The PDK used here is ASAP7 with modified .lib files: the timing, capacitance and power values were changed, while the .lef, .gds and wire RC files are unchanged. All results below are for the modified .lib, and differ from what the original PDK gives.

### config.mk
export PLATFORM = asap7
export DESIGN_NAME = control_seq_flat
export DESIGN_NICKNAME = d
export VERILOG_FILES = /design/src/rtl/control_seq_if.sv /design/src/rtl/control_seq.sv /design/src/flat_wrapper.sv
export SDC_FILE = /design/constraint.sdc
export NUM_CORES = 1
export LEC_CHECK = 0
export BUFFER_PORTS_ARGS = -buffer_cell BUFx2_ASAP7_75t_R
export CORE_ASPECT_RATIO = 2
export CORE_MARGIN = 1
export CORE_UTILIZATION = 44
export CORNER = WC
export CTS_CLUSTER_SIZE = 40
export DETAILED_ROUTE_END_ITERATION = 12
export GPL_TIMING_DRIVEN = 1
export PLACE_DENSITY_LB_ADDON = 0.25
export SLEW_MARGIN = 20
export SYNTH_ARGS = -nofsm -noshare
export SYNTH_HDL_FRONTEND = slang
export SYNTH_SLANG_ARGS = --single-unit
export WC_NLDM_LIB_FILES = /design/modified/asap7sc7p5t_AO_RVT_SS_nldm_211120.lib /design/modified/asap7sc7p5t_INVBUF_RVT_SS_nldm_220122.lib /design/modified/asap7sc7p5t_OA_RVT_SS_nldm_211120.lib /design/modified/asap7sc7p5t_SIMPLE_RVT_SS_nldm_211120.lib /design/modified/asap7sc7p5t_SEQ_RVT_SS_nldm_220123.lib
### constraint.sdc
# times in ps, capacitances in fF
create_clock -name clk -period 260 [get_ports clk]
set_input_delay 0 -clock clk [delete_from_list [all_inputs] [get_ports clk]]
set_output_delay 0 -clock clk [all_outputs]
set_load 1 [all_outputs]
### src/rtl/control_seq_if.sv
// Fetch/datapath-facing bundle for the control sequencer: instruction handshake,
// memory ready, flags, interrupt request and all decode outputs.
interface control_seq_if #(parameter int NSIG = 8);
  logic [7:0]      inst;
  logic            inst_valid;
  logic            inst_ack;
  logic            mem_rdy;
  logic            carry;
  logic            irq;
  logic            int_take;
  logic            cycle;
  logic            M, MW, MC, J, LJ, CLI, LJR, RD, WR, WA, WC, ISP;
  logic            S, Y;
  logic [1:0]      RS;
  logic [3:0]      ALU;
  logic [NSIG-1:0] SIG;
  logic            busy;

  modport master (
    output inst, inst_valid, mem_rdy, carry, irq,
    input  inst_ack, int_take, cycle, M, MW, MC, J, LJ, CLI, LJR, RD, WR, WA, WC, ISP,
           S, Y, RS, ALU, SIG, busy
  );

  modport slave (
    input  inst, inst_valid, mem_rdy, carry, irq,
    output inst_ack, int_take, cycle, M, MW, MC, J, LJ, CLI, LJR, RD, WR, WA, WC, ISP,
           S, Y, RS, ALU, SIG, busy
  );
endinterface

### src/rtl/control_seq.sv
// Multi-cycle Nandy control sequencer: owns IR, phase bit, memory wait states and
// a single-level interrupt enable; decode strobes are qualified by sequencer state.
module control_seq #(
  parameter int WAIT_STATES = 0,
  parameter int NSIG        = 8
) (
  input logic        clk,
  input logic        rst_n,
  control_seq_if.slave bus
);
  typedef enum logic [2:0] {FETCH, EXEC, ADDR, MEM, INT} state_t;

  localparam logic [2:0] WS = 3'(WAIT_STATES);

  state_t     state;
  logic [7:0] ir;
  logic       ie;
  logic [2:0] waitCnt;

  logic inFetch, inExec, inAddr, inMem, inInt;
  logic intReq, memDone, cliDec;
  logic lj, isp, memOp, lowGrp, waKeep, sigOp;

  assign inFetch = (state == FETCH);
  assign inExec  = (state == EXEC);
  assign inAddr  = (state == ADDR);
  assign inMem   = (state == MEM);
  assign inInt   = (state == INT);

  assign intReq  = bus.irq & ie;
  // Early mem_rdy is ignored; it only counts once the wait budget is spent.
  assign memDone = (waitCnt >= WS) & bus.mem_rdy;

  assign lj     = (ir[7:3] == 5'b00010);
  assign cliDec = lj & ir[1];
  assign isp    = (ir[7:5] == 3'b001);
  assign memOp  = ir[7] & ~ir[6];
  assign lowGrp = (ir[7:4] == 4'b0000);
  assign waKeep = ~(ir[4] & ~ir[3]);
  assign sigOp  = (ir[7:3] == 5'b00011);

  always_ff @(posedge clk or negedge rst_n) begin
    if (!rst_n) begin
      state   <= FETCH;
      ir      <= 8'h00;
      ie      <= 1'b0;
      waitCnt <= 3'd0;
    end else begin
      case (state)
        FETCH: begin
          // Interrupt has priority over a pending instruction.
          if (intReq) begin
            state <= INT;
          end else if (bus.inst_valid) begin
            ir    <= bus.inst;
            state <= bus.inst[7] ? ADDR : EXEC;
          end
        end
        EXEC: begin
          if (cliDec) ie <= 1'b1;
          state <= FETCH;
        end
        ADDR: begin
          waitCnt <= 3'd0;
          state   <= MEM;
        end
        MEM: begin
          if (waitCnt != 3'd7) waitCnt <= waitCnt + 3'd1;
          if (memDone) state <= FETCH;
        end
        INT: begin
          ie    <= 1'b0;
          state <= FETCH;
        end
        default: state <= FETCH;
      endcase
    end
  end

  assign bus.inst_ack = inFetch & bus.inst_valid & ~intReq;
  assign bus.int_take = inInt;
  assign bus.cycle    = inMem;
  assign bus.busy     = ~inFetch;

  assign bus.M   = inMem & memOp;
  assign bus.MW  = inMem & memOp & ir[5];
  assign bus.J   = inMem & (ir[7:5] == 3'b111) & ~(bus.carry & ir[4]);
  assign bus.MC  = inAddr;
  assign bus.LJ  = inExec & lj;
  assign bus.CLI = inExec & cliDec;
  assign bus.LJR = inExec & lj & ir[2];
  assign bus.RD  = inExec & lowGrp & ir[2];
  assign bus.WR  = inExec & lowGrp & ir[3];
  assign bus.ISP = inExec & isp;

  assign bus.WA = (inMem  & ((memOp & ~ir[5]) | (ir[6] & ~ir[5] & waKeep)))
                | (inExec & ir[6] & ~ir[7] & waKeep);
  assign bus.WC = ir[4] & ((inExec & ((ir[6] & ~ir[7]) | isp)) | (inMem & ir[6] & ir[5]));

  assign bus.S   = ir[4];
  assign bus.Y   = ir[5];
  assign bus.RS  = ir[1:0];
  assign bus.ALU = ir[3:0];

  // One strobe per implemented signal line; indices >= NSIG have no line.
  for (genvar i = 0; i < NSIG; i++) begin : gSig
    assign bus.SIG[i] = inExec & sigOp & (ir[2:0] == 3'(i));
  end
endmodule

### src/flat_wrapper.sv
// flat-port wrapper written by rule: the top's interface ports become plain ports
module control_seq_flat 
#(
  parameter int WAIT_STATES = 0,
  parameter int NSIG        = 8
)
  (clk, rst_n, bus_inst, bus_inst_valid, bus_mem_rdy, bus_carry, bus_irq, bus_inst_ack, bus_int_take, bus_cycle, bus_M, bus_MW, bus_MC, bus_J, bus_LJ, bus_CLI, bus_LJR, bus_RD, bus_WR, bus_WA, bus_WC, bus_ISP, bus_S, bus_Y, bus_RS, bus_ALU, bus_SIG, bus_busy);
  control_seq_if #(.NSIG(NSIG)) bus_i ();
  input logic clk;
  input logic rst_n;
  input wire logic [$bits(bus_i.inst)-1:0] bus_inst;
  input wire logic [$bits(bus_i.inst_valid)-1:0] bus_inst_valid;
  input wire logic [$bits(bus_i.mem_rdy)-1:0] bus_mem_rdy;
  input wire logic [$bits(bus_i.carry)-1:0] bus_carry;
  input wire logic [$bits(bus_i.irq)-1:0] bus_irq;
  output wire logic [$bits(bus_i.inst_ack)-1:0] bus_inst_ack;
  output wire logic [$bits(bus_i.int_take)-1:0] bus_int_take;
  output wire logic [$bits(bus_i.cycle)-1:0] bus_cycle;
  output wire logic [$bits(bus_i.M)-1:0] bus_M;
  output wire logic [$bits(bus_i.MW)-1:0] bus_MW;
  output wire logic [$bits(bus_i.MC)-1:0] bus_MC;
  output wire logic [$bits(bus_i.J)-1:0] bus_J;
  output wire logic [$bits(bus_i.LJ)-1:0] bus_LJ;
  output wire logic [$bits(bus_i.CLI)-1:0] bus_CLI;
  output wire logic [$bits(bus_i.LJR)-1:0] bus_LJR;
  output wire logic [$bits(bus_i.RD)-1:0] bus_RD;
  output wire logic [$bits(bus_i.WR)-1:0] bus_WR;
  output wire logic [$bits(bus_i.WA)-1:0] bus_WA;
  output wire logic [$bits(bus_i.WC)-1:0] bus_WC;
  output wire logic [$bits(bus_i.ISP)-1:0] bus_ISP;
  output wire logic [$bits(bus_i.S)-1:0] bus_S;
  output wire logic [$bits(bus_i.Y)-1:0] bus_Y;
  output wire logic [$bits(bus_i.RS)-1:0] bus_RS;
  output wire logic [$bits(bus_i.ALU)-1:0] bus_ALU;
  output wire logic [$bits(bus_i.SIG)-1:0] bus_SIG;
  output wire logic [$bits(bus_i.busy)-1:0] bus_busy;
  assign bus_i.inst = bus_inst;
  assign bus_i.inst_valid = bus_inst_valid;
  assign bus_i.mem_rdy = bus_mem_rdy;
  assign bus_i.carry = bus_carry;
  assign bus_i.irq = bus_irq;
  assign bus_inst_ack = bus_i.inst_ack;
  assign bus_int_take = bus_i.int_take;
  assign bus_cycle = bus_i.cycle;
  assign bus_M = bus_i.M;
  assign bus_MW = bus_i.MW;
  assign bus_MC = bus_i.MC;
  assign bus_J = bus_i.J;
  assign bus_LJ = bus_i.LJ;
  assign bus_CLI = bus_i.CLI;
  assign bus_LJR = bus_i.LJR;
  assign bus_RD = bus_i.RD;
  assign bus_WR = bus_i.WR;
  assign bus_WA = bus_i.WA;
  assign bus_WC = bus_i.WC;
  assign bus_ISP = bus_i.ISP;
  assign bus_S = bus_i.S;
  assign bus_Y = bus_i.Y;
  assign bus_RS = bus_i.RS;
  assign bus_ALU = bus_i.ALU;
  assign bus_SIG = bus_i.SIG;
  assign bus_busy = bus_i.busy;
  control_seq #(.WAIT_STATES(WAIT_STATES), .NSIG(NSIG)) u_core (.clk(clk), .rst_n(rst_n), .bus(bus_i));
endmodule
### asap7_excerpts/config.mk
# From asap7/config.mk (excerpt)
# The design's config.mk overrides what is set with ?=.
export DONT_USE_CELLS          = *x1p*_ASAP7* *xp*_ASAP7*
export DONT_USE_CELLS          += SDF* ICG*
export MIN_ROUTING_LAYER       ?= M2
export MIN_CLK_ROUTING_LAYER   ?= M4
export MAX_ROUTING_LAYER       ?= M7
### asap7_excerpts/tech.lef
# From asap7/lef/asap7_tech_1x_201209.lef (excerpt)
LAYER M1
  TYPE ROUTING ;
  DIRECTION VERTICAL ;
  PITCH 0.036 ;
  WIDTH 0.018 ;
END M1
LAYER M2
  TYPE ROUTING ;
  DIRECTION HORIZONTAL ;
  WIDTH 0.018 ;
  PITCH 0.045 0.036 ;
END M2
LAYER M3
  TYPE ROUTING ;
  DIRECTION VERTICAL ;
  PITCH 0.036 ;
  WIDTH 0.018 ;
END M3
LAYER M4
  TYPE ROUTING ;
  DIRECTION HORIZONTAL ;
  PITCH 0.048 ;
  WIDTH 0.024 ;
END M4
LAYER M5
  TYPE ROUTING ;
  DIRECTION VERTICAL ;
  PITCH 0.048 ;
  WIDTH 0.024 ;
END M5
LAYER M6
  TYPE ROUTING ;
  DIRECTION HORIZONTAL ;
  PITCH 0.064 ;
  WIDTH 0.032 ;
END M6
LAYER M7
  TYPE ROUTING ;
  DIRECTION VERTICAL ;
  PITCH 0.064 ;
  WIDTH 0.032 ;
  TYPE ROUTING ;
  DIRECTION VERTICAL ;
END M7
# From asap7/lef/asap7sc7p5t_28_R_1x_220121a.lef (excerpt)
SITE asap7sc7p5t
  CLASS CORE ;
  SIZE 0.054 BY 0.270 ;
END asap7sc7p5t
### asap7_excerpts/setRC.tcl
# From asap7/setRC.tcl (excerpt)
# kohm/um and fF/um, for estimates until the routed wires are extracted.
set_layer_rc -layer M2 -resistance 4.62311E-02 -capacitance 1.84542E-01
set_layer_rc -layer M3 -resistance 3.63251E-02 -capacitance 1.53955E-01
set_layer_rc -layer M4 -resistance 2.03083E-02 -capacitance 1.89434E-01
set_layer_rc -layer M5 -resistance 1.93005E-02 -capacitance 1.71593E-01
set_layer_rc -layer M6 -resistance 1.18619E-02 -capacitance 1.76146E-01
set_layer_rc -layer M7 -resistance 1.25311E-02 -capacitance 1.47030E-01
set_wire_rc -signal -resistance 3.23151E-02 -capacitance 1.73323E-01
set_wire_rc -clock -resistance 5.13971E-02 -capacitance 1.44549E-01
### asap7_excerpts/modified/cells.lib
/* Modified .lib (not the original ASAP7 values) */
/* Excerpt of the modified library that the flow read. It holds, for a selection of cell families,
   the type with the most instances after synthesis (run 1). Some cells of the worst setup path
   after synthesis (run 1) are included. Delay tables are given for some arcs of that path, cut to
   the rows and columns near its slews and loads. The other tables are samples, cut to their first
   index points. All files have the units and conditions of the first. Everything else is left out.
   */
/* /design/modified/asap7sc7p5t_AO_RVT_SS_nldm_211120.lib (modified) */
library (asap7sc7p5t_AO_RVT_SS_nldm_211120) {
  delay_model : table_lookup;
  capacitive_load_unit (1,ff);
  leakage_power_unit : "1pW";
  time_unit : "1ps";
  voltage_unit : "1V";
  nom_voltage : 0.63;
  lu_table_template (delay_template_7x7_x1) {
    variable_1 : input_net_transition;
    variable_2 : total_output_net_capacitance;
  }
  cell (AO21x1_ASAP7_75t_R) {
    area : 0.08748;
    leakage_power () {
      value : 1675.35;
    }
    pin (Y) {
      direction : output;
      function : "(A1 * A2) + (B)";
      timing () {
        related_pin : "A1";
        timing_sense : positive_unate;
        timing_type : combinational;
        cell_rise (delay_template_7x7_x1) {
          index_1 ("5, 10, 20");
          index_2 ("0.72, 1.44");
          values ( \
            "14.2276, 17.2552", \
            "14.9557, 17.985", \
            "16.3639, 19.3735" \
          );
        }
      }
    }
    pin (A1) {
      direction : input;
      capacitance : 0.488781;
      rise_capacitance : 0.488781;
      fall_capacitance : 0.481707;
    }
    pin (A2) {
      direction : input;
      capacitance : 0.501839;
      rise_capacitance : 0.501613;
      fall_capacitance : 0.501839;
    }
    pin (B) {
      direction : input;
      capacitance : 0.502684;
      rise_capacitance : 0.499074;
      fall_capacitance : 0.502684;
    }
  }
}
/* /design/modified/asap7sc7p5t_INVBUF_RVT_SS_nldm_220122.lib (modified) */
library (asap7sc7p5t_INVBUF_RVT_SS_nldm_211120) {
  lu_table_template (delay_template_7x7_x1) {
    variable_1 : input_net_transition;
    variable_2 : total_output_net_capacitance;
  }
  power_lut_template (power_template_7x7_x1) {
    variable_1 : input_transition_time;
    variable_2 : total_output_net_capacitance;
  }
  cell (BUFx2_ASAP7_75t_R) {
    area : 0.0729;
    leakage_power () {
      value : 1678.45;
    }
    pin (Y) {
      direction : output;
      function : "A";
      internal_power () {
        related_pin : "A";
        rise_power (power_template_7x7_x1) {
          index_1 ("5, 10, 20");
          index_2 ("1.44, 2.88, 5.76");
          values ( \
            "0.113655, 0.118832, 0.122883", \
            "0.112084, 0.117087, 0.121182", \
            "0.108627, 0.112867, 0.117189" \
          );
        }
      }
    }
    pin (A) {
      direction : input;
      capacitance : 0.369745;
      rise_capacitance : 0.369745;
      fall_capacitance : 0.369654;
    }
  }
  cell (BUFx3_ASAP7_75t_R) {
    area : 0.08748;
    pin (Y) {
      direction : output;
      function : "A";
      timing () {
        related_pin : "A";
        timing_sense : positive_unate;
        timing_type : combinational;
        cell_rise (delay_template_7x7_x1) {
          index_1 ("10, 20");
          index_2 ("1.44, 2.88");
          values ( \
            "11.6924, 13.5718", \
            "13.5716, 15.4385" \
          );
        }
      }
    }
    pin (A) {
      direction : input;
      capacitance : 0.429026;
      rise_capacitance : 0.428989;
      fall_capacitance : 0.429026;
    }
  }
  cell (INVx1_ASAP7_75t_R) {
    area : 0.04374;
    leakage_power () {
      value : 975.878;
    }
    pin (Y) {
      direction : output;
      function : "!A";
      timing () {
        related_pin : "A";
        timing_sense : negative_unate;
        timing_type : combinational;
        cell_rise (delay_template_7x7_x1) {
          index_1 ("20, 40");
          index_2 ("1.44, 2.88");
          values ( \
            "13.6196, 19.9346", \
            "18.2418, 25.0959" \
          );
        }
      }
    }
    pin (A) {
      direction : input;
      capacitance : 0.486163;
      rise_capacitance : 0.486163;
      fall_capacitance : 0.485614;
    }
  }
}
/* /design/modified/asap7sc7p5t_OA_RVT_SS_nldm_211120.lib (modified) */
library (asap7sc7p5t_OA_RVT_SS_nldm_211120) {
  lu_table_template (delay_template_7x7_x1) {
    variable_1 : input_net_transition;
    variable_2 : total_output_net_capacitance;
  }
  cell (OA211x2_ASAP7_75t_R) {
    area : 0.11664;
    leakage_power () {
      value : 2154.93;
    }
    pin (Y) {
      direction : output;
      function : "(A1 * B * C) + (A2 * B * C)";
    }
    pin (A1) {
      direction : input;
      capacitance : 0.479669;
      rise_capacitance : 0.477057;
      fall_capacitance : 0.479669;
    }
    pin (A2) {
      direction : input;
      capacitance : 0.510287;
      rise_capacitance : 0.510287;
      fall_capacitance : 0.50981;
    }
    pin (B) {
      direction : input;
      capacitance : 0.386839;
      rise_capacitance : 0.386839;
      fall_capacitance : 0.381531;
    }
    pin (C) {
      direction : input;
      capacitance : 0.397665;
      rise_capacitance : 0.397665;
      fall_capacitance : 0.390365;
    }
  }
  cell (OA21x2_ASAP7_75t_R) {
    area : 0.10206;
    pin (Y) {
      direction : output;
      function : "(A1 * B) + (A2 * B)";
      timing () {
        related_pin : "A2";
        timing_sense : positive_unate;
        timing_type : combinational;
        cell_rise (delay_template_7x7_x1) {
          index_1 ("5, 10, 20");
          index_2 ("1.44, 2.88, 5.76");
          values ( \
            "26.0346, 31.1161, 40.0084", \
            "27.4013, 32.5095, 41.4165", \
            "30.2935, 35.3498, 44.2403" \
          );
        }
      }
    }
    pin (A1) {
      direction : input;
      capacitance : 0.543785;
      rise_capacitance : 0.538831;
      fall_capacitance : 0.543785;
    }
    pin (A2) {
      direction : input;
      capacitance : 0.575499;
      rise_capacitance : 0.575499;
      fall_capacitance : 0.574674;
    }
    pin (B) {
      direction : input;
      capacitance : 0.563504;
      rise_capacitance : 0.563504;
      fall_capacitance : 0.55708;
    }
  }
}
/* /design/modified/asap7sc7p5t_SIMPLE_RVT_SS_nldm_211120.lib (modified) */
library (asap7sc7p5t_SIMPLE_RVT_SS_nldm_211120) {
  lu_table_template (delay_template_7x7_x1) {
    variable_1 : input_net_transition;
    variable_2 : total_output_net_capacitance;
  }
  power_lut_template (power_template_7x7_x1) {
    variable_1 : input_transition_time;
    variable_2 : total_output_net_capacitance;
  }
  cell (AND3x1_ASAP7_75t_R) {
    area : 0.08748;
    leakage_power () {
      value : 1357.02;
    }
    pin (Y) {
      direction : output;
      function : "(A * B * C)";
    }
    pin (A) {
      direction : input;
      capacitance : 0.416988;
      rise_capacitance : 0.415755;
      fall_capacitance : 0.416988;
    }
    pin (B) {
      direction : input;
      capacitance : 0.388461;
      rise_capacitance : 0.388461;
      fall_capacitance : 0.381508;
    }
    pin (C) {
      direction : input;
      capacitance : 0.387861;
      rise_capacitance : 0.387861;
      fall_capacitance : 0.379564;
    }
  }
  cell (AND4x1_ASAP7_75t_R) {
    area : 0.10206;
    pin (Y) {
      direction : output;
      function : "(A * B * C * D)";
      timing () {
        related_pin : "C";
        timing_sense : positive_unate;
        timing_type : combinational;
        cell_rise (delay_template_7x7_x1) {
          index_1 ("20, 40");
          index_2 ("0.72, 1.44, 2.88");
          values ( \
            "44.1059, 50.3671, 60.9084", \
            "47.862, 54.0865, 64.5862" \
          );
        }
      }
    }
    pin (A) {
      direction : input;
      capacitance : 0.420326;
      rise_capacitance : 0.419826;
      fall_capacitance : 0.420326;
    }
    pin (B) {
      direction : input;
      capacitance : 0.388315;
      rise_capacitance : 0.388315;
      fall_capacitance : 0.38162;
    }
    pin (C) {
      direction : input;
      capacitance : 0.385555;
      rise_capacitance : 0.385555;
      fall_capacitance : 0.377696;
    }
    pin (D) {
      direction : input;
      capacitance : 0.400126;
      rise_capacitance : 0.400126;
      fall_capacitance : 0.39125;
    }
  }
  cell (NAND2x1_ASAP7_75t_R) {
    area : 0.08748;
    leakage_power () {
      value : 938.308;
    }
    pin (Y) {
      direction : output;
      function : "(!A) + (!B)";
      timing () {
        related_pin : "A";
        timing_sense : negative_unate;
        timing_type : combinational;
        cell_rise (delay_template_7x7_x1) {
          index_1 ("5, 10");
          index_2 ("0.72, 1.44, 2.88");
          values ( \
            "14.4924, 19.0877, 28.0847", \
            "16.0842, 20.719, 29.7534" \
          );
        }
      }
    }
    pin (A) {
      direction : input;
      capacitance : 0.693674;
      rise_capacitance : 0.693674;
      fall_capacitance : 0.669315;
    }
    pin (B) {
      direction : input;
      capacitance : 0.693333;
      rise_capacitance : 0.693264;
      fall_capacitance : 0.693333;
    }
  }
  cell (NOR2x1_ASAP7_75t_R) {
    area : 0.08748;
    leakage_power () {
      value : 1825.92;
    }
    pin (Y) {
      direction : output;
      function : "(!A * !B)";
      timing () {
        related_pin : "A";
        timing_sense : negative_unate;
        timing_type : combinational;
        cell_rise (delay_template_7x7_x1) {
          index_1 ("5, 10, 20");
          index_2 ("0.72, 1.44");
          values ( \
            "11.9924, 15.9915", \
            "13.396, 17.4248", \
            "15.8259, 19.8847" \
          );
        }
      }
      internal_power () {
        related_pin : "B";
        rise_power (power_template_7x7_x1) {
          index_1 ("5, 10");
          index_2 ("0.72, 1.44, 2.88");
          values ( \
            "0.173691, 0.176219, 0.177607", \
            "0.169034, 0.172066, 0.174603" \
          );
        }
      }
    }
    pin (A) {
      direction : input;
      capacitance : 0.846185;
      rise_capacitance : 0.821783;
      fall_capacitance : 0.846185;
    }
    pin (B) {
      direction : input;
      capacitance : 0.860089;
      rise_capacitance : 0.860089;
      fall_capacitance : 0.858538;
    }
  }
  cell (OR3x1_ASAP7_75t_R) {
    area : 0.08748;
    leakage_power () {
      value : 937.357;
    }
    pin (Y) {
      direction : output;
      function : "(A) + (B) + (C)";
      timing () {
        related_pin : "A";
        timing_sense : positive_unate;
        timing_type : combinational;
        cell_rise (delay_template_7x7_x1) {
          index_1 ("5, 10");
          index_2 ("0.72, 1.44");
          values ( \
            "16.3632, 20.5085", \
            "17.8466, 22.0124" \
          );
        }
      }
    }
    pin (A) {
      direction : input;
      capacitance : 0.455819;
      rise_capacitance : 0.455819;
      fall_capacitance : 0.455204;
    }
    pin (B) {
      direction : input;
      capacitance : 0.424049;
      rise_capacitance : 0.418576;
      fall_capacitance : 0.424049;
    }
    pin (C) {
      direction : input;
      capacitance : 0.424482;
      rise_capacitance : 0.417067;
      fall_capacitance : 0.424482;
    }
  }
  cell (TIEHIx1_ASAP7_75t_R) {
    area : 0.04374;
    leakage_power () {
      value : 0.722253;
    }
    pin (H) {
      direction : output;
      function : "1";
    }
  }
}
/* /design/modified/asap7sc7p5t_SEQ_RVT_SS_nldm_220123.lib (modified) */
library (asap7sc7p5t_SEQ_RVT_SS_nldm_220123) {
  lu_table_template (delay_template_7x7) {
    variable_1 : input_net_transition;
    variable_2 : total_output_net_capacitance;
  }
  power_lut_template (passive_power_template_7x1) {
    variable_1 : input_transition_time;
  }
  cell (DFFASRHQNx1_ASAP7_75t_R) {
    area : 0.37908;
    leakage_power () {
      value : 3684.04;
    }
    pin (QN) {
      direction : output;
      function : "IQN";
      timing () {
        related_pin : "CLK";
        timing_sense : non_unate;
        timing_type : rising_edge;
        cell_fall (delay_template_7x7) {
          index_1 ("5, 10");
          index_2 ("1.44, 2.88, 5.76");
          values ( \
            "65.4798, 75.8426, 90.8441", \
            "66.8327, 77.1975, 92.1888" \
          );
        }
      }
    }
    pin (CLK) {
      direction : input;
      capacitance : 0.420963;
      rise_capacitance : 0.420963;
      fall_capacitance : 0.420394;
      internal_power () {
        when : "(!D * !RESETN * !SETN * !QN)";
        rise_power (passive_power_template_7x1) {
          index_1 ("5, 10, 20");
          values ( \
            "0.273826, 0.271798, 0.268586" \
          );
        }
      }
    }
    pin (D) {
      direction : input;
      capacitance : 0.511977;
      rise_capacitance : 0.511977;
      fall_capacitance : 0.506042;
    }
    pin (RESETN) {
      direction : input;
      capacitance : 0.682904;
      rise_capacitance : 0.682904;
      fall_capacitance : 0.680034;
    }
    pin (SETN) {
      direction : input;
      capacitance : 0.995618;
      rise_capacitance : 0.995618;
      fall_capacitance : 0.995123;
    }
    ff (IQN,IQNN) {
      clear : "!SETN";
      clocked_on : "CLK";
      next_state : "!D";
      preset : "!RESETN";
    }
  }
}
# results with the modified .lib
# Yosys cells after proc, flatten, opt, wreduce, memory -nomap -nowiden
# Index checks and enable logic that the tools add are counted.
# W data, S select, Z words.
# classes
reduce_logical	7
n_mux	7
bitwise	51
eq_ne	18
# ops
cell	n
$and A1 B1 Y1	39
$eq A3 B3 Y1 const B	6
$eq A3 B2 Y1 const B	4
$eq A5 B2 Y1 const B	2
$eq A3 B1 Y1 const B	3
$mux W3	3
$pmux W3 S3	1
$not A1 Y1	8
$logic_not A3 Y1	2
$logic_not A4 Y1	1
$ne A2 B2 Y1 const B	2
$or A1 B1 Y1	4
$reduce_and A2 Y1	2
$ne A3 B3 Y1 const B	1
$reduce_and A3 Y1	1
$mux W2	1
$pmux W1 S2	1
$reduce_bool A2 Y1	1
$mux W1	1
# word_totals
out_inout_bits	32
ff_bits	12
in_bits	14

# Logic depth before layout (Yosys ltp)
# Gate-level depths: netlist (run 1).
# logic_depth
ltp_word	7
depth_mapped	7

# Least setup slack after synthesis (run 1)
# Ideal clock, no wire load.
# synth_timing
path_type	reg2reg
start	reg u_core.state[0]
end	reg u_core.ie
path_buffers	1
t_required_ps	235.6
slack_ps	0.7
setup_ps	24.4
arrival_ps	234.8
stages_incl_launch_ff	6
path_cell_list	DFFASRHQNx1 > INVx1 > AND5x2 > AND4x1 > BUFx3 > OA21x2
# synth_via
elab_chain_len	3
elab_cells_between_ends	6
# synth_rtl
item	line_no	source
from (decl)	control_seq.sv:15	state_t state;
from (signal assigned)	control_seq.sv:56	state <= bus.inst[7] ? ADDR : EXEC;
$eq A3 B1 Y1 / $eq A3 B3 Y1 (equally long branches)	control_seq.sv:49	case (state)
$ne A2 B2 Y1 (no source line) / $reduce_bool A2 Y1 (equally long branches)	--	
$reduce_and A2 Y1 (no source line)	--	
to (signal assigned)	control_seq.sv:46	ie <= 1'b0;
to (signal assigned)	control_seq.sv:60	if (cliDec) ie <= 1'b1;
to (signal assigned)	control_seq.sv:72	ie <= 1'b0;
to (decl)	control_seq.sv:17	logic ie;
# Several ways; a longest one is shown, not always the timed one.
# A chain may end at the register's enable or synchronous reset.

# Final worst setup path (run 1)
# layout_timing
start	reg u_core.state[0]
end	out bus_SIG[0]
# layout_via
elab_chain_len	3
# layout_rtl
item	line_no	source
$eq A3 B1 Y1	control_seq.sv:25	assign inExec = (state == EXEC);
$and A1 B1 Y1 (2 in series)	control_seq.sv:107	assign bus.SIG[i] = inExec & sigOp & (ir[2:0] == 3'(i));
to (decl)	flat_wrapper.sv:35	output wire logic [$bits(bus_i.SIG)-1:0] bus_SIG;
# No other way between the ends.

# The excerpt's cells in the synthesized netlist (run 1)
# synth_cells_by_type
cell_type	n	area_um2
BUFx2	25	1.822
INVx1	20	0.875
NOR2x1	13	1.137
DFFASRHQNx1	12	4.549
AND3x1	9	0.787
AO21x1	9	0.787
AND4x1	7	0.714
OA211x2	3	0.350
NAND2x1	3	0.262
OR3x1	3	0.262
OA21x2	2	0.204
BUFx3	2	0.175
TIEHIx1	1	0.044
other types (10)	15	2.231
all cells	124	14.201

# Slew, load and delay along the worst setup path after synthesis (run 1)
# Ideal clock, no wire load.
# synth_path_start
path_type	reg2reg
launch_clk_at_ps	0.0
# synth_arcs
cell_type	pins	edge_in_out	input_slew_ps	output_load_fF	arc_delay_ps	t_out_ps
DFFASRHQNx1	CLK->QN	rise->fall	0.0	2.37	70.8	70.8
INVx1	A->Y	fall->rise	39.9	1.50	18.5	89.3
AND5x2	C->Y	rise->rise	21.8	3.36	63.9	153.2
AND4x1	C->Y	rise->rise	37.4	0.43	44.9	198.0
BUFx3	A->Y	rise->rise	18.4	1.58	13.4	211.5
OA21x2	A2->Y	rise->rise	7.2	0.51	23.4	234.8
# synth_capture
arrival_ps	234.8
t_required_ps	235.6
slack_ps	0.7

# results with the modified .lib
==> qor.csv, run 1 <==
stage,metric,value,unit
logic_synthesis,Post-Syn Area,14.2,sq um
flow_run,max_cap viols,0,
outcome,status,"complete, but fails checks",
logic_synthesis,register area share after synthesis,0.320,
worst_setup_path,crit path DAT,265,ps
clocking,insertion delay to the later sink of the worst-skew pair,28,ps
worst_setup_path,capturing point of the worst reg2reg path,u_core.ie,
worst_setup_path,maximum fanout along the worst path,8,
layout,share of cells above drive strength 1,0.516,
placement,Cells after DPL,221,
worst_hold_path,Worst Hold Launch,bus_mem_rdy,
clocking,clock tree buffer depth,2,
logic_synthesis,Synth cell types,23,
timing,endpoints failing setup,4,
timing,RSZ-0062 raised after global routing,true,
logic_synthesis,total number of yosys warnings,1,
die,starting density of the core,0.460,
worst_setup_path,startpoint types,flop,
outcome,failing checks,setup timing,
logic_synthesis,XOR/XNOR share of the synthesized area,0,
clocking,Worst-path clk slew,17,ps
layout,"most common cell after layout, fill and taps aside",BUFx2,
timing,endpoints failing hold,0,
timing,period utilization,1.02,
layout,"Core Util, Final",0.695,
clocking,CTS Root Cell,BUFx2,
clocking,Inserted Clock Buffers,3,
placement,GP Congestion,0.559,
global_route,vias in the first global route,1287,
layout,Fill cells,202,
timing,fin. max-slew vios,0,
power,VDD IR max,3570,uV
logic_synthesis,largest area contributor in the netlist,DFFASRHQNx1,
timing,fin crit period,265,ps
die,core box area,30.9,sq um
logic_synthesis,adder-cell share of the synthesized area,0,
layout,area of the multi-input gates,6.62,sq um
die,IO Pins,46,
worst_setup_path,worst-case reg-to-reg path depth,4,
routing,via count,1303,
die,Die H,10.0,um
layout,"commonest non-fill, non-tap cells in the layout","63 x BUFx2, 18 x INVx1, 13 x NOR2x1",
layout,Area Overhead vs Synth,51.0,%
worst_setup_path,CP endpoint kind,output pin,
worst_setup_path,Worst R2R Setup Slack,13,ps
layout,register area,4.55,sq um
logic_synthesis,complex-gate fraction of the synthesized area,0.123,
clocking,TritonCTS clock tree,done,
logic_synthesis,Synth area leaders,"DFFASRHQNx1 32%, BUFx2 13%, NOR2x1 8.0%",
power,static leakage,242,nW
logic_synthesis,Post-Synthesis Cells,124,
worst_hold_path,hold path endpoint,u_core.state[0],
global_route,first-pass GRT wire length,562,um
die,Die X,6.02,um
routing,initial DRC count,8,
timing,FMAX,3770,MHz
routing,first-pass iteration count of the detailed router,2,
worst_hold_path,Hold Path Cell Cnt,4,
logic_synthesis,#FFs+latches synth,12,
timing,Worst slew margin,0.820,
layout,diode count,0,
timing,Fin Clk Skew,1.97,ps
layout,nets@finish,205,
routing,Vias per Instance,5.25,
timing,worst slew pin tran,57.6,ps
routing,residual DRC count,0,
logic_synthesis,largest family of logic cells by synthesized area,simple AND/OR/NAND/NOR gates,
routing,drt wl/cell,1.45,um
clocking,CTS sink count,12,
die,Die Area,60.4,sq um
worst_setup_path,RR Startpoint,u_core.state[0],
logic_synthesis,Synth top area share,0.320,
timing,Min Hold Slack,3.17,ps
routing,Antenna Nets Post-Route,0,
layout,Final Non-Filler Cells,248,
global_route,grt total ovfl,0,
clocking,H-tree depth,1,
power,PD cells,16200,mW/mm^2
placement,DP HPWL,288,um
timing,Setup TNS Final,-15.5,ps
logic_synthesis,simple-gate share of the synthesized area,0.343,
worst_setup_path,CP Class,reg2out,
placement,I/O Buffers,45,
global_route,GRT Total Usage,0.0735,
routing,final wirelength,360,um
logic_synthesis,Mean Syn Cell Area,0.115,sq um
die,Cell Rows,29,
global_route,largest net degree at the start of global routing,18,
worst_setup_path,CP required,260,ps
timing,worst setup margin,-5.22,ps
worst_hold_path,Hold WC Path Type,in2reg,
## sequential cells by signal (all words and copies together) (netlist names)
| register | flops |
|---|---|
| u_core.ie | 1 |
| u_core.ir | 8 |
| u_core.state | 3 |
## kinds of logic after synthesis
kind of cell | after synthesis
DFF | 12
and+or+nand+nor | 46
AOI/OAI and AO/OA | 17
buffers and inverters | 48
other | 1
## timing repair
action,in CTS,in global routing
hold buffers,22,0
setup endpoints to repair,8,10
setup buffers,0,1
pin swaps,7,5
resized for setup,5,4
endpoints found under the hold margin,23,0
## metal layers
layer / wire length, um / GRT usage / up-vias
M6: 0 / 0 / 0
M3: 213 / 0.179 / 82
M5: 16 / 0.0273 / 0
M7: 0 / 0 / -
M4: 32 / 0.0288 / 24
M1: - / - / 508
M2: 97 / 0.114 / 689
## cells in the mapped netlist, drive strengths merged
| library cell | number |
|---|---|
| AND2 | 5 |
| AND3 | 9 |
| AND4 | 7 |
| AND5 | 4 |
| AO21 | 9 |
| AO221 | 1 |
| AOI22 | 1 |
| BUF | 28 |
| DFFASRHQN | 12 |
| INV | 20 |
| NAND2 | 3 |
| NOR2 | 13 |
| OA21 | 2 |
| OA211 | 3 |
| OAI21 | 1 |
| OR3 | 3 |
| OR4 | 1 |
| OR5 | 1 |
| TIEHI | 1 |
## through the flow
| stage | area, sq um | setup slack (ps) | total power [W] |
|---|---|---|---|
| floorplan | 14.7 | 0.732 | 0.000249 |
| global placement | 19.1 | 8.11 | 0.000305 |
| detailed placement | 19.1 | 1.68 | 0.000308 |
| CTS | 21.2 | -6.13 | 0.000343 |
| global route | 21.4 | -12.0 | 0.000362 |
| finish | 21.4 | -5.22 | 0.000348 |
## report_power, final
group	internal, W	leakage, nW	switching [W]	total [W]
Clock	0.0000182	6.29	0.0000136	0.0000318
Combinational	0.000108	210	0.000104	0.000213
Sequential	0.0000903	25.0	0.0000132	0.000104
Total	0.000217	242	0.000131	0.000348
## how the worst max path moves through the flow
stage,end,from,cells past startpoint,slack [ps]
5_1_grt,bus_SIG[2],u_core.state[0],5,-12
3_3_place_gp,bus_SIG[2],u_core.state[0],5,8
4_1_cts,bus_SIG[0],u_core.state[0],5,-6
6_report,bus_SIG[0],u_core.state[0],5,-5
2_1_floorplan,u_core.ie,u_core.state[0],5,0.7
3_5_place_dp,bus_SIG[6],u_core.state[0],5,2
## critical path: stages (launching register included)
cell	delay (ps)
DFFASRHQNx1	73
INVx2	14
AND5x2	55
AND3x1	42
AND4x1	40
BUFx3	13
## area by class of cell
type,instances,share of cell area
Sequential cell,12,0.212
Timing Repair Buffer,79,0.314
Tap cell,58,0.0789
Clock buffer,4,0.0197
Multi-Input combinational cell,63,0.309
Tie cell,12,0.0245
Inverter,20,0.0421
Note: power is estimated with default switching activity, not from simulation.
==> inputs of run 2 (changes only) <==
--- a/config.mk
+++ b/config.mk
@@ -6,9 +6,10 @@
 export NUM_CORES = 1
 export LEC_CHECK = 0
 export BUFFER_PORTS_ARGS = -buffer_cell BUFx2_ASAP7_75t_R
-export CORE_ASPECT_RATIO = 2
+export CELL_PAD_IN_SITES_DETAIL_PLACEMENT = 1
+export CELL_PAD_IN_SITES_GLOBAL_PLACEMENT = 1
 export CORE_MARGIN = 1
-export CORE_UTILIZATION = 44
+export CORE_UTILIZATION = 39
 export CORNER = WC
 export CTS_CLUSTER_SIZE = 40
 export DETAILED_ROUTE_END_ITERATION = 12
==> constraint.sdc (replaced) <==
# times in ps, capacitances in fF
create_clock -name clk -period 320 [get_ports clk]
set_input_delay 0 -clock clk [delete_from_list [all_inputs] [get_ports clk]]
set_output_delay 0 -clock clk [all_outputs]
set_load 1 [all_outputs]
# results with the modified .lib
==> run 2 against run 1 <==
The run now ends clean. Cell count fell by 10%. Via count fell by 6.1%. Combinational power fell by 42%. Global-route usage fell by 0.86 points. Register-to-register slack improved by 30 ps. Non-clock buffer count fell by 11. Hold slack got worse by 1.2 ps. Die area rose by 6.9%. Core utilization fell by 15 points. Count of clock-buffer cells in the layout did not move. Total power fell by 29%.
==> qor.csv, run 2 (synthesis gave the netlist of run 1 again) <==
stage,metric,value,unit,change
worst_setup_path,CP endpoint kind,output pin,,
timing,fin. max-slew vios,0,,unchanged
routing,Antenna Nets Post-Route,0,,unchanged
power,cell internal pwr,0.000150,W,-31%
power,Switching Share,0.393,,+0.0168
power,Logic pwr share,0.499,,-0.112
outcome,status,"finished, final reports clean",,
worst_setup_path,startpoint types,flop,,
clocking,insertion delay to the later sink of the worst-skew pair,28,ps,about the same
die,Die X,8.03,um,+34%
routing,routed wire length on M4,24,um,-25%
placement,DP HPWL,263,um,-8.8%
power,Tot Pwr,0.000247,W,-29%
timing,worst slew pin tran,94.1,ps,+36.5 ps
timing,Worst slew margin,0.706,,-0.114
routing,initial DRC count,29,,+21
placement,I/O Buffers,45,,unchanged
worst_setup_path,CP Class,reg2out,,
routing,M3 WL,156,um,-27%
worst_setup_path,crit path DAT,303,ps,+38 ps
worst_setup_path,"Largest stage delay, worst path",79,ps,+6 ps
layout,diode count,0,,unchanged
timing,Fin Clk Skew,1.80,ps,-0.169 ps
worst_setup_path,worst-path cell chain,INVx1 > AND5x2 > AND2x4 > AND5x2 > BUFx2,,
routing,M2 wire length,134,um,+38%
clocking,clock tree buffer depth,2,,unchanged
global_route,vias in the first global route,1234,,-4.1%
timing,period utilization,0.947,,
power,NetSw,0.0000971,W,-26%
routing,via count,1224,,-6.1%
worst_setup_path,"most used cell, CP",AND5x2,,
routing,first-pass iteration count of the detailed router,2,,unchanged
timing,endpoints failing setup,0,,-4
worst_setup_path,slowest CP cell,DFFASRHQNx1,,
die,Die Area,64.5,sq um,+6.9%
layout,"most common cell after layout, fill and taps aside",BUFx2,,
timing,RSZ-0062 raised after global routing,false,,
global_route,first-pass GRT wire length,551,um,-2.0%
layout,max reg flops,8,,unchanged
layout,Biggest register,u_core.ir,,
global_route,GRT Total Usage,0.0649,,-0.00860
timing,FMAX,3300,MHz,
flow_run,max_cap viols,0,,unchanged
power,power share of the clock group,0.104,,+0.013
global_route,largest net degree at the start of global routing,18,,unchanged
die,IO Pins,46,,unchanged
die,Cell Rows,22,,-24%
layout,nets@finish,194,,-5.4%
worst_setup_path,maximum fanout along the worst path,8,,unchanged
clocking,post-cts repair resize count,0,,-5
timing,Setup TNS Final,0,ps,+15.5 ps
routing,final wirelength,337,um,-6.4%
power,Flop pwr share,0.398,,+0.101
die,starting density of the core,0.399,,-0.0612
worst_setup_path,Worst R2R Setup Slack,43,ps,+30 ps
worst_setup_path,CP required,320,ps,+60 ps
placement,GP Congestion,0.484,,-13%
power,VDD IR max,3260,uV,-8.5%
clocking,CTS Root Cell,BUFx2,,
global_route,grt total ovfl,0,,unchanged
timing,fin crit period,303,ps,
routing,drt wl/cell,1.51,um,+4.1%
routing,Vias per Instance,5.49,,+4.5%
clocking,Worst-path clk slew,17,ps,about the same
clocking,TritonCTS clock tree,done,,
layout,"commonest non-fill, non-tap cells in the layout","70 x BUFx2, 20 x INVx1, 13 x NOR2x1, 12 x DFFASRHQNx1, 12 x TIEHIx1",,
clocking,H-tree depth,1,,unchanged
clocking,CTS sink count,12,,unchanged
layout,share of cells above drive strength 1,0.475,,-0.0409
clocking,Inserted Clock Buffers,3,,unchanged
die,core box area,35.6,sq um,+15%
die,Die H,8.03,um,-20%
timing,endpoints failing hold,0,,unchanged
power,static leakage,203,nW,-16%
layout,leading registers by flop count,"u_core.ir (8), u_core.state (3), u_core.ie (1)",,
power,PD cells,12800,mW/mm^2,-21%
layout,Area Overhead vs Synth,35.9,%,
routing,residual DRC count,0,,unchanged
worst_hold_path,Hold WC Path Type,in2reg,,
-- run 2: cell count changes in the layout (fill, tap and decap cells not counted), sizes merged --
cell,delta
BUF,-11
-- run 2: layout make-up --
type	instances	area (sq um)
Inverter	20	0.875
Tap cell	44	1.28
Timing Repair Buffer	68	5.03
Clock buffer	4	0.423
Tie cell	12	0.525
Sequential cell	12	4.55
Multi-Input combinational cell	63	6.62
Fill cell	288	16.3
-- run 2: per-stage QoR --
step / instances / util / hold WS (ps) / worst slack [ps] / area [sq um]
floorplan: 135 / - / -20.6 / 60.7 / 14.7
global placement: 197 / 0.485 / -0.837 / 48.1 / 17.3
detailed placement: 197 / 0.485 / -0.822 / 44.7 / 17.3
CTS: 223 / 0.542 / 0.546 / 16.3 / 19.3
global route: 223 / 0.542 / 0.193 / 8.43 / 19.3
finish: 223 / 0.542 / 2.01 / 17.0 / 19.3
-- run 2: worst max-delay path: cells and delay by family (launching register included) --
kind,cells,cell delay [ps]
simple gates,3,160
flops,1,79
buf+inv,2,35
-- run 2: worst paths after layout --
path | start | end | cells after the start
max | u_core.state[0] | bus_SIG[2] | 5
min | bus_irq | u_core.state[2] | 3
max reg2reg | u_core.state[0] | u_core.ie | 4
min reg2reg | u_core.ie | u_core.state[2] | 2
max in group asynchronous | rst_n | u_core.ir[4] | 5
min in group asynchronous | rst_n | u_core.state[1] | 5
-- run 2: timing repair --
action	4_1_cts	5_1_grt
endpoints found under the hold margin	23	0
hold buffers	22	0
setup buffers	0	0
-- run 2: power groups by stage --
stage / clock, W / combinational, W / sequential, W
CTS: 0.0000262 / 0.000125 / 0.0000985
detailed placement: 0 / 0.000122 / 0.0000991
global placement: 0 / 0.000119 / 0.0000984
finish: 0.0000256 / 0.000123 / 0.0000983
global route: 0.0000277 / 0.000131 / 0.000100
floorplan: 0 / 0.000121 / 0.0000815
-- run 2: metal layers --
metal | vias up | share of wire | track usage
M6 | 0 | 0 | 0
M5 | 0 | 0.062 | 0.0350
M4 | 24 | 0.071 | 0.0201
M1 | 486 | - | -
M2 | 645 | 0.40 | 0.141
M7 | - | 0 | 0
M3 | 69 | 0.46 | 0.124
==> inputs of run 3 (changes only) <==
--- a/config.mk
+++ b/config.mk
@@ -5,11 +5,13 @@
 export SDC_FILE = /design/constraint.sdc
 export NUM_CORES = 1
 export LEC_CHECK = 0
+export ABC_CLOCK_PERIOD_IN_PS = 280
 export BUFFER_PORTS_ARGS = -buffer_cell BUFx2_ASAP7_75t_R
 export CELL_PAD_IN_SITES_DETAIL_PLACEMENT = 1
 export CELL_PAD_IN_SITES_GLOBAL_PLACEMENT = 1
+export CORE_ASPECT_RATIO = 0.6
 export CORE_MARGIN = 1
-export CORE_UTILIZATION = 39
+export CORE_UTILIZATION = 36
 export CORNER = WC
 export CTS_CLUSTER_SIZE = 40
 export DETAILED_ROUTE_END_ITERATION = 12
==> constraint.sdc (replaced) <==
# times in ps, capacitances in fF
create_clock -name clk -period 280 [get_ports clk]
set_input_delay 0 -clock clk [delete_from_list [all_inputs] [get_ports clk]]
set_output_delay 0 -clock clk [all_outputs]
set_load 1 [all_outputs]
# results with the modified .lib
==> run 3 against run 2 <==
Design area rose by 7.8%. Wire length rose by 13%. Hold slack got worse by 0.56 ps. Via count rose by 5.8%. Critical path type unchanged. Critical endpoint is now bus_SIG[6]. Highest routed layer unchanged.
==> qor.csv, run 3 (synthesis gave the netlist of run 1 again) <==
stage,metric,value,unit,change
power,Tot Pwr,0.000323,W,+31%
routing,first-pass iteration count of the detailed router,3,,+1
layout,Area Overhead vs Synth,46.5,%,
routing,via count,1295,,+5.8%
timing,fin. max-slew vios,0,,unchanged
die,IO Pins,46,,unchanged
timing,Worst slew margin,0.771,,+0.0652
power,PD cells,15500,mW/mm^2,+21%
routing,drt wl/cell,1.69,um,+12%
power,static leakage,242,nW,+19%
layout,share of cells above drive strength 1,0.513,,+0.0382
worst_setup_path,CP required,280,ps,-40 ps
clocking,CTS Root Cell,BUFx2,,
routing,Antenna Nets Post-Route,0,,unchanged
timing,RSZ-0062 raised after global routing,true,,
placement,I/O Buffers,45,,unchanged
layout,"most common cell after layout, fill and taps aside",BUFx2,,
layout,Biggest register,u_core.ir,,
timing,period utilization,0.977,,
layout,"commonest non-fill, non-tap cells in the layout","68 x BUFx2, 19 x INVx1, 13 x NOR2x1, 13 x BUFx6f",,
timing,FMAX,3660,MHz,
die,starting density of the core,0.385,,-0.0143
timing,endpoints failing setup,0,,unchanged
routing,final wirelength,381,um,+13%
placement,Cells after DPL,192,,-2.5%
layout,diode count,0,,unchanged
timing,Setup TNS Final,0,ps,unchanged
placement,DP HPWL,289,um,+10%
die,Die H,6.87,um,-15%
placement,GP Congestion,0.515,,+6.3%
layout,nets@finish,206,,+6.2%
global_route,vias in the first global route,1250,,+1.3%
timing,fin crit period,273,ps,
layout,register area,4.55,sq um,unchanged
die,Die X,10.1,um,+26%
global_route,largest net degree at the start of global routing,18,,unchanged
global_route,first-pass GRT wire length,576,um,+4.5%
placement,worst slack at placement,20.5,ps,-24.1 ps
clocking,CTS sink count,12,,unchanged
clocking,Inserted Clock Buffers,3,,unchanged
outcome,status,"finished, final reports clean",,
worst_setup_path,startpoint types,flop,,
routing,Vias per Instance,5.76,,+4.9%
flow_run,max_cap viols,0,,unchanged
clocking,insertion delay to the later sink of the worst-skew pair,27,ps,about the same
layout,Final Non-Filler Cells,225,,+0.90%
timing,endpoints failing hold,0,,unchanged
routing,M3 WL,168,um,+7.7%
layout,Fill cells,303,,+5.2%
die,Cell Rows,17,,-23%
global_route,grt total ovfl,0,,unchanged
worst_setup_path,CP endpoint kind,output pin,,
clocking,TritonCTS clock tree,done,,
clocking,clock tree buffer depth,2,,unchanged
die,core box area,36.9,sq um,+3.7%
routing,initial DRC count,31,,+6.9%
clocking,H-tree depth,1,,unchanged
layout,leading registers by flop count,"u_core.ir (8), u_core.state (3), u_core.ie (1)",,
timing,Fin Clk Skew,1.86,ps,+0.0600 ps
worst_setup_path,CP Class,reg2out,,
worst_setup_path,maximum fanout along the worst path,6,,-2
worst_hold_path,Hold WC Path Type,in2reg,,
worst_setup_path,crit path DAT,273,ps,-30 ps
timing,worst slew pin tran,73.3,ps,-20.9 ps
layout,area of the multi-input gates,6.62,sq um,unchanged
timing,worst setup margin,6.55,ps,-10.5 ps
routing,M2 wire length,158,um,+18%
routing,residual DRC count,0,,unchanged
power,VDD IR max,3400,uV,+4.2%
routing,routed wire length on M4,37,um,+54%
global_route,GRT Total Usage,0.0651,,+0.000129
clocking,Worst-path clk slew,17,ps,about the same
layout,max reg flops,8,,unchanged
worst_setup_path,Worst R2R Setup Slack,31,ps,-12 ps
die,Die Area,69.4,sq um,+7.5%
run 3: cell types whose count changed in the layout (fill, tap and decap cells not counted), sizes merged:
cell	before	now
BUF	72	84
run 3: final cells by class:
cell class | instances | area share
Timing Repair Buffer | 80 | 0.327
Sequential cell | 12 | 0.219
Tap cell | 34 | 0.0477
Multi-Input combinational cell | 63 | 0.318
Clock buffer | 4 | 0.0203
Inverter | 20 | 0.0427
Tie cell | 12 | 0.0252
run 3: through the flow:
step | instance area [sq um] | utilization | hold slack, ps
after floorplan | 14.7 | - | -20.6
after global placement | 17.7 | 0.480 | -1.32
after detailed placement | 17.7 | 0.480 | -1.09
after CTS | 20.2 | 0.546 | 1.69
after global routing | 20.8 | 0.563 | 1.52
final | 20.8 | 0.563 | 1.46
run 3: path summary, 6_finish.rpt:
kind | startpoint | depth (start not counted) | end
min in group asynchronous | rst_n | 5 | u_core.state[2]
worst max-delay path | u_core.state[0] | 5 | bus_SIG[6]
worst min register to register | u_core.ie | 2 | u_core.state[2]
max in group asynchronous | rst_n | 5 | u_core.ir[5]
worst max register to register | u_core.state[0] | 7 | u_core.ir[6]
worst min-delay path | bus_irq | 3 | u_core.state[2]
run 3: where the power goes:
group / internal (W) / switching, W
Combinational: 0.0000999 / 0.0000898
Sequential: 0.0000839 / 0.0000201
Clock: 0.0000169 / 0.0000119
run 3: timing repair:
item	in CTS	in global routing
setup endpoints to repair	3	4
hold buffers	22	0
setup buffers	3	4
gates resized for setup	0	3
endpoints found under the hold margin	23	0
pin swaps	1	1
cloned	0	0
run 3: routing by layer:
| layer | share of wire | GRT usage |
|---|---|---|
| M6 | 0 | 0 |
| M5 | 0.045 | 0.0280 |
| M7 | 0 | 0 |
| M4 | 0.097 | 0.0190 |
| M3 | 0.44 | 0.116 |
| M2 | 0.41 | 0.157 |
run 3: critical path, cell delays in order (launching register included):
cell         delay, ps
DFFASRHQNx1         72
INVx2               14
AND5x2              55
AND2x4              36
AND5x2              56
BUFx3               13
